File: src/rtl/pong_pkg.sv
// Shared widths, state encoding and derived constants for the Pong score path.
package pong_pkg;
  localparam int BIN_W      = 8;
  localparam int BCD_DIGITS = 2;
  localparam int BCD_W      = 4 * BCD_DIGITS;
  localparam int SCRATCH_W  = BCD_W + BIN_W;
  localparam int CNT_W      = $clog2(BIN_W);

  typedef enum logic [1:0] {
    IDLE  = 2'd0,
    SHIFT = 2'd1,
    DONE  = 2'd2
  } state_e;
endpackage

File: src/rtl/bcd_add3.sv
// Double-dabble digit correction: a nibble of 5 or more gets 3 added so the
// following left shift carries it correctly into the next decimal digit.
module bcd_add3 (
  input  logic [3:0] digit_i,
  output logic [3:0] digit_o
);
  assign digit_o = (digit_i >= 4'd5) ? digit_i + 4'd3 : digit_i;
endmodule

File: src/rtl/binary_to_bcd.sv
// Multi-cycle 8-bit binary to two-digit BCD converter (shift-and-add-3).
// One shift per clock; the result is held with completed high until the next start edge.
module binary_to_bcd
  import pong_pkg::*;
(
  input  logic             clock,
  input  logic             reset,
  input  logic             start,
  input  logic [BIN_W-1:0] binary,
  output logic [BCD_W-1:0] bcd,
  output logic             completed
);
  state_e               state_q;
  logic                 start_prev_q;
  logic [SCRATCH_W-1:0] scratch_q, scratch_d;
  logic [CNT_W-1:0]     cnt_q;
  logic [3:0]           tens_adj, units_adj;
  logic                 accept;

  bcd_add3 u_tens (.digit_i(scratch_q[15:12]), .digit_o(tens_adj));
  bcd_add3 u_units(.digit_i(scratch_q[11:8]),  .digit_o(units_adj));

  assign accept = start & ~start_prev_q;

  // Correct both digits first, then shift; any hundreds carry falls off the top.
  always_comb begin
    scratch_d = {tens_adj, units_adj, scratch_q[BIN_W-1:0]} << 1;
  end

  // NOTE: every register here uses <= so all state advances together on the
  // clock edge, and each one has an explicit reset value to keep outputs X-free.
  always_ff @(posedge clock or posedge reset) begin
    if (reset) begin
      state_q      <= IDLE;
      start_prev_q <= 1'b0;
      scratch_q    <= '0;
      cnt_q        <= '0;
      bcd          <= '0;
      completed    <= 1'b0;
    end else begin
      start_prev_q <= start;
      case (state_q)
        IDLE, DONE: begin
          if (accept) begin
            scratch_q <= {{BCD_W{1'b0}}, binary};
            cnt_q     <= '0;
            completed <= 1'b0;
            state_q   <= SHIFT;
          end
        end
        SHIFT: begin
          scratch_q <= scratch_d;
          cnt_q     <= cnt_q + 1'b1;
          if (cnt_q == CNT_W'(BIN_W - 1)) begin
            bcd       <= scratch_d[SCRATCH_W-1:BIN_W];
            completed <= 1'b1;
            state_q   <= DONE;
          end
        end
        default: state_q <= IDLE;
      endcase
    end
  end
endmodule

File: config.mk
export PLATFORM = asap7
export DESIGN_NAME = binary_to_bcd
export DESIGN_NICKNAME = d
export VERILOG_FILES = /design/src/rtl/pong_pkg.sv /design/src/rtl/bcd_add3.sv /design/src/rtl/binary_to_bcd.sv
export SDC_FILE = /design/constraint.sdc
export NUM_CORES = 1
export LEC_CHECK = 0
export BUFFER_PORTS_ARGS = -buffer_cell BUFx4_ASAP7_75t_R
export CORE_MARGIN = 2
export CORE_UTILIZATION = 52
export CORNER = TC
export CTS_CLUSTER_DIAMETER = 50
export DETAILED_ROUTE_END_ITERATION = 8
export HOLD_SLACK_MARGIN = 15.0
export PLACE_DENSITY = 0.77
export SYNTH_ARGS = -nofsm -noshare
export SYNTH_HDL_FRONTEND = slang
export SYNTH_SLANG_ARGS = --single-unit
File: constraint.sdc
# times in ps, capacitances in fF
create_clock -name clock -period 235 [get_ports clock]
set_clock_uncertainty 10 [all_clocks]
set_input_delay 47 -clock clock [delete_from_list [all_inputs] [get_ports clock]]
set_output_delay 47 -clock clock [all_outputs]
set_load 2 [all_outputs]
==> results of run 1 <==
==> worst reg2reg max path: stages, from the launching register on <==
cell	delay, ps
DFFASRHQNx1	84
OA211x2	53
AO21x1	28
NAND2x1	16
OA21x2	22
==> power by group through the flow <==
stage | Combinational, W | Sequential (W) | Clock (W)
3_3_place_gp | 0.000446 | 0.000312 | 0
5_1_grt | 0.000477 | 0.000313 | 0.000115
4_1_cts | 0.000456 | 0.000309 | 0.000109
2_1_floorplan | 0.000338 | 0.000314 | 0
6_report | 0.000456 | 0.000309 | 0.000108
3_5_place_dp | 0.000453 | 0.000314 | 0
==> path summary, 6_finish.rpt <==
kind                                     startpoint                  endpoint  depth (start not counted)
max                        scratch_q[8]$_DFFE_PP0P_        bcd[1]$_DFFE_PP0P_                          4
min                                           reset        bcd[0]$_DFFE_PP0P_                          3
max reg2reg                scratch_q[8]$_DFFE_PP0P_        bcd[1]$_DFFE_PP0P_                          4
min reg2reg                scratch_q[5]$_DFFE_PP0P_  scratch_q[5]$_DFFE_PP0P_                          1
max in group asynchronous                     reset        bcd[3]$_DFFE_PP0P_                          3
min in group clock                        binary[2]  scratch_q[2]$_DFFE_PP0P_                          3
==> metrics by stage <==
stage | std cells | setup TNS, ps | util | power [W] | area [um^2]
after floorplan | 178 | -1.57 | - | 0.000652 | 23.7
after global placement | 254 | 0 | 0.693 | 0.000758 | 27.9
after detailed placement | 254 | 0 | 0.693 | 0.000768 | 27.9
after CTS | 266 | 0 | 0.720 | 0.000874 | 29.0
after global routing | 267 | 0 | 0.723 | 0.000905 | 29.1
final | 267 | 0 | 0.723 | 0.000873 | 29.1
==> registers in the layout, indices dropped and copies added, names as in the netlist <==
name / cells
bcd: 8
completed: 1
state_q: 2
start_prev_q: 1
scratch_q: 16
cnt_q: 3
==> area by class of cell <==
| type | count | area [um^2] |
|---|---|---|
| fillers | 207 | 11.2 |
| repair buffers | 42 | 3.95 |
| well taps | 46 | 1.34 |
| inverters | 24 | 1.05 |
| multi-input cells | 85 | 8.82 |
| clock inverters | 1 | 0.0729 |
| clock buffers | 7 | 0.744 |
| flip-flops and latches | 31 | 11.8 |
| tie cells | 31 | 1.36 |
==> cell families after synthesis <==
| group | after synthesis | share of synthesized area |
|---|---|---|
| compound gates | 51 | 0.249 |
| xor+xnor | 1 | 0.00716 |
| buf+inv | 31 | 0.0801 |
| simple gates | 33 | 0.137 |
| flops | 31 | 0.525 |
| other cells | 1 | 0.00195 |
==> repair_timing <==
item / 4_1_cts / 5_1_grt
hold buffers: 4 / 0
setup buffers: 0 / 1
resized for setup: 0 / 1
setup endpoints to repair: 0 / 7
hold endpoints to repair: 3 / 0
==> cell usage after synthesis (3+ instances only) <==
master	n	area share
OAI22x1	8	0.052
AO32x1	6	0.031
BUFx3	3	0.012
OR3x1	3	0.012
AND2x2	8	0.031
AND3x1	3	0.012
DFFASRHQNx1	31	0.52
AO21x1	17	0.066
NAND2x1	11	0.043
INVx1	24	0.047
OA21x2	7	0.032
OA211x2	3	0.016
AOI21x1	10	0.052
==> per-layer routing <==
metal	vias up	GRT usage
M1	609	-
M2	904	0.0904
M3	83	0.0970
M4	12	0.0203
M5	0	0.0134
M6	0	0
M7	-	0
==> summary.md, run 1 <==
| Metric | Value |
|---|---|
| Fraction of registers with async set/reset | `1.00` |
| Initial core utilization | `0.557` |
| Rel. slew slack | `0.704` |
| H-tree levels | `2` |
| Sequential share of the synthesized area | `0.525` |
| Cell variety after synth | `24` |
| Actual slew at the worst max-slew pin | `94.6 ps` |
| Synth Cell Area | `22.4 um^2` |
| PwrDens | `between 30,000 and 40,000 nW/um^2` |
| WP data arrival | `253 ps` |
| Most common flop cell mapped by yosys | `DFFASRHQNx1` |
| Most frequent cells in the layout | `DFFASRHQNx1, TIEHIx1, INVx1` |
| ANT cells | `0` |
| Cell chain of the critical path | `OA211x2 > AO21x1 > NAND2x1 > OA21x2` |
| I/O pins | `20` |
| Pre-Repair DR Iteration Count | `3` |
| Crit path time final | `229 ps` |
| Syn Inst Count | `148` |
| Largest net degree at the start of global routing | `32` |
| Crit end category | `flop` |
| CTS Buf Count | `5` |
| Die Wd | `10.6 um` |
| Routed wl M3 | `219 um` |
| Worst hold path type | `input port to asynchronous set/reset pin` |
| Final critical-path setup slack | `between 6 and 7 ps` |
| DRT antenna net count | `0` |
| M4 wire len | `37 um` |
| Clock latency on the worst-skew pair | `50 ps` |
| Leakage power | `19.6 nW` |
| Combinational share of power | `0.522` |
| CP Class | `flop to flop` |
| Final hold vios | `0` |
| Place WS | `5.90 ps` |
| Nets | `231` |
| Crit path largest cell delay | `84 ps` |
| Crit start category | `flop` |
| Final Setup Violations | `0` |
| Die Y | `10.6 um` |
| Internal power | `0.000541 W` |
| Vias | `1,608` |
| Detailed-route wire length | `409 um` |
| Area Growth Syn to Fin | `29.9%` |
| Number of synthesis warnings | `1` |
| Top delay family on crit path | `compound AO/OA/AOI/OAI gates` |
| R2r setup slk | `6 ps` |
| Crit-path max FO | `7` |
| MaxCap Viol Count | `0` |
| Max Freq | `4.37 GHz` |
| Reg clk slew, reported paths | `roughly 30 ps` |
| Placer Congestion | `0.504` |
| Gr ovfl total | `0` |
| Post-synthesis register bit count | `31` |
| Drt wl/cell | `1.53 um` |
| Peak supply drop | `8.91 mV` |
| HPWL after DPL | `between 300 and 400 um` |
| CTS tree | `built` |
| Clock group share of total power | `0.124` |
| Final worst-path cycle share | `0.974` |
| First-pass GRT wire length | `approximately 670 um` |
| Routed vias/inst | `between 6 and 7` |
| CTS Buffer Depth | `2` |
| GRT Util Overall | `0.0457` |
| Status | `completed` |
| WL M2 | `143 um` |
| CTS Sinks | `31` |
| Root Driver | `BUFx2` |
| Core box area | `40.2 um^2` |
| RSZ-0062 raised after global routing | `false` |
| Flop pwr share | `0.354` |
| IO Port Bufs | `19` |
| Remaining DRCs | `0` |
| # rows | `23` |
| Share of layout cells above drive strength 1 | `0.330` |
| Final Slew Violations | `0` |
| Vias in the first global route | `between 1,000 and 1,500` |
| CP required | `about 260 ps` |
| Number of DRC markers in iteration 0 | `41` |
| Syn avg cell area | `0.151 um^2` |
| Crit-path slowest cell | `DFFASRHQNx1` |
| Sw Ratio | `0.380` |
| Sw power | `0.000332 W` |
| Die area | `112 um^2` |
| CP bufs+invs | `0` |
| Top sig layer | `M5` |
| WHS | `20.6 ps` |
(Power assumes the default switching activity.)
==> inputs of run 2 (changes only) <==
--- a/config.mk
+++ b/config.mk
@@ -7,12 +7,10 @@
 export LEC_CHECK = 0
 export BUFFER_PORTS_ARGS = -buffer_cell BUFx4_ASAP7_75t_R
 export CORE_MARGIN = 2
-export CORE_UTILIZATION = 52
+export CORE_UTILIZATION = 30
 export CORNER = TC
 export CTS_CLUSTER_DIAMETER = 50
 export DETAILED_ROUTE_END_ITERATION = 8
-export HOLD_SLACK_MARGIN = 15.0
-export PLACE_DENSITY = 0.77
 export SYNTH_ARGS = -nofsm -noshare
 export SYNTH_HDL_FRONTEND = slang
 export SYNTH_SLANG_ARGS = --single-unit
==> run 2 against run 1 <==
Compared with the run above:
- maximum frequency up 1.1%
- routed wire length down 2.4%
- critical endpoint is now bcd[6]$_DFFE_PP0P_
- global-route usage down 1.5 points
- count of clock-buffer cells in the layout unchanged
- first-iteration DRC count up 78%
- clock power about the same
- non-clock buffer count unchanged
- worst hold slack worse by 11 ps
- die area up 43%
- register-to-register slack better by 3 ps
- sequential cell count unchanged
- critical path type unchanged
==> summary.md, run 2 (synthesis gave the netlist of run 1 again) <==
| Metric | Value |
|---|---|
| # rows | `31 (+35%)` |
| Die Wd | `12.6 um (+20%)` |
| Crit-path slowest cell | `DFFASRHQNx1` |
| Status | `completed` |
| Largest registers | `scratch_q: 16 flops, bcd: 8 flops, cnt_q: 3 flops` |
| Crit-path max FO | `7 (unchanged)` |
| First-pass GRT wire length | `653 um (-2.7%)` |
| Max reg flops | `16 (unchanged)` |
| Cell Count, Final, Fillers Out | `282 (+5.6%)` |
| PwrDens | `29,600 nW/um^2 (-1.4%)` |
| Placed insts | `272 (+7.1%)` |
| Cell chain of the critical path | `OR3x1 > OR3x1 > AND2x2 > AOI21x1` |
| Rel. slew slack | `0.685 (-0.0194)` |
| CP Class | `flop to flop` |
| Nets | `231 (unchanged)` |
| I/O pins | `20 (unchanged)` |
| Core box area | `71.9 um^2 (+79%)` |
| Placer Congestion | `0.571 (+13%)` |
| Clock latency on the worst-skew pair | `50 ps (about the same)` |
| Area Growth Syn to Fin | `31.5%` |
| Leakage power | `19.5 nW (-0.65%)` |
| Initial core utilization | `0.312 (-0.245)` |
| Routed vias/inst | `5.53 (-8.2%)` |
| Top delay family on crit path | `simple AND/OR/NAND/NOR gates` |
| RSZ-0062 raised after global routing | `false` |
| Number of DRC markers in iteration 0 | `73 (+78%)` |
| WP data arrival | `250 ps (-4 ps)` |
| Largest net degree at the start of global routing | `32 (unchanged)` |
| H-tree levels | `2 (unchanged)` |
| Gr ovfl total | `0 (unchanged)` |
| CTS Buffer Depth | `2 (unchanged)` |
| Vias | `1,559 (-3.0%)` |
| Remaining DRCs | `0 (unchanged)` |
| CTS tree | `built` |
| CP bufs+invs | `0 (unchanged)` |
| Most flops, register | `scratch_q` |
| Root Driver | `BUFx2` |
| DRT antenna net count | `0 (unchanged)` |
| Final Power | `0.000871 W (-0.17%)` |
| Most frequent cells in the layout | `DFFASRHQNx1, TIEHIx1, INVx1` |
| HPWL after DPL | `312 um (-4.2%)` |
| Drt wl/cell | `1.41 um (-7.6%)` |
| Actual slew at the worst max-slew pin | `101 ps (+6.22 ps)` |
| CP required | `258 ps (about the same)` |
| GRT Util Overall | `0.0307 (-0.0149)` |
| Detailed-route wire length | `399 um (-2.4%)` |
| Final hold vios | `0 (unchanged)` |
| Final Slew Violations | `0 (unchanged)` |
| Vias in the first global route | `1,366 (-6.9%)` |
| Crit end category | `flop` |
| Share of layout cells above drive strength 1 | `0.323 (-0.00759)` |
| CTS Buf Count | `5 (unchanged)` |
| Crit start category | `flop` |
| Crit path largest cell delay | `67 ps (-17 ps)` |
| Reg clk slew, reported paths | `28 ps (about the same)` |
| IO Port Bufs | `19 (unchanged)` |
| Final worst-path cycle share | `0.963 (-0.0108)` |
| Pre-Repair DR Iteration Count | `4 (+1)` |
| Worst hold path type | `input port to flop` |
| Peak supply drop | `5.39 mV (-40%)` |
| Die area | `160 um^2 (+43%)` |
| CTS Sinks | `31 (unchanged)` |
| Die Y | `12.6 um (+20%)` |
| Crit path time final | `226 ps (-2.55 ps)` |
| Cell mode on critical path | `OR3x1` |
| Final Setup Violations | `0 (unchanged)` |
| ANT cells | `0 (unchanged)` |
| Max Freq | `4.42 GHz (+1.1%)` |
| Post-CTS Resized | `0 (unchanged)` |
| MaxCap Viol Count | `0 (unchanged)` |
==> run 2: path summary, 6_finish.rpt <==
kind	depth (start not counted)	from	to	slack (ps)
max	4	cnt_q[2]$_DFFE_PP0P_	bcd[6]$_DFFE_PP0P_	9
min	2	start	start_prev_q$_DFF_PP0_	10
max reg2reg	4	cnt_q[2]$_DFFE_PP0P_	bcd[6]$_DFFE_PP0P_	9
min reg2reg	1	scratch_q[6]$_DFFE_PP0P_	scratch_q[6]$_DFFE_PP0P_	46
max in group asynchronous	3	reset	state_q[1]$_DFFE_PP0P_	158
min in group asynchronous	3	reset	scratch_q[5]$_DFFE_PP0P_	21
==> run 2: repair_timing <==
item                                   in CTS  in global routing
endpoints found under the hold margin       1                  0
setup endpoints to repair                   0                  1
hold buffers                                1                  0
setup buffers                               0                  2
==> run 2: worst register-to-register path, stage by stage, from the launching register on <==
cell and delay, ps:
DFFASRHQNx1 67, OR3x1 41, OR3x1 49, AND2x2 32, AOI21x1 12
==> run 2: cell type report <==
class	instances	area [um^2]
clock buffer	7	0.744
fill	356	42.4
inverter	24	1.05
multi-input combinational	85	8.81
sequential	31	11.8
tap	62	1.81
tie	31	1.36
timing repair buffer	42	3.94
==> run 2: through the flow <==
| stage | worst slack (ps) | setup TNS [ps] | hold WS, ps | utilization | cell area (um^2) |
|---|---|---|---|---|---|
| 6_report | 8.65 | 0 | 9.59 | 0.410 | 29.5 |
| 5_1_grt | 1.68 | 0 | 6.79 | 0.410 | 29.5 |
| 4_1_cts | 4.77 | 0 | 8.80 | 0.407 | 29.3 |
| 3_5_place_dp | 10.2 | 0 | 47.2 | 0.396 | 28.5 |
| 3_3_place_gp | 11.6 | 0 | 46.8 | 0.396 | 28.5 |
| 2_1_floorplan | -1.57 | -1.57 | 26.6 | - | 23.7 |
==> run 2: power by group <==
part / internal, W / total [W] / leakage [nW] / switching [W]
registers: 0.000252 / 0.000306 / 5.29 / 0.0000542
clock network: 0.0000536 / 0.000105 / 0.887 / 0.0000516
logic: 0.000239 / 0.000460 / 13.3 / 0.000221
total: 0.000544 / 0.000871 / 19.5 / 0.000327
==> run 2: metal layers <==
layer,up-vias,routed length [um],global-route usage
M7,-,0,0
M6,0,0,0
M5,0,5,0.00729
M4,9,38,0.0177
M3,66,184,0.0531
M2,876,171,0.0732
M1,608,-,-
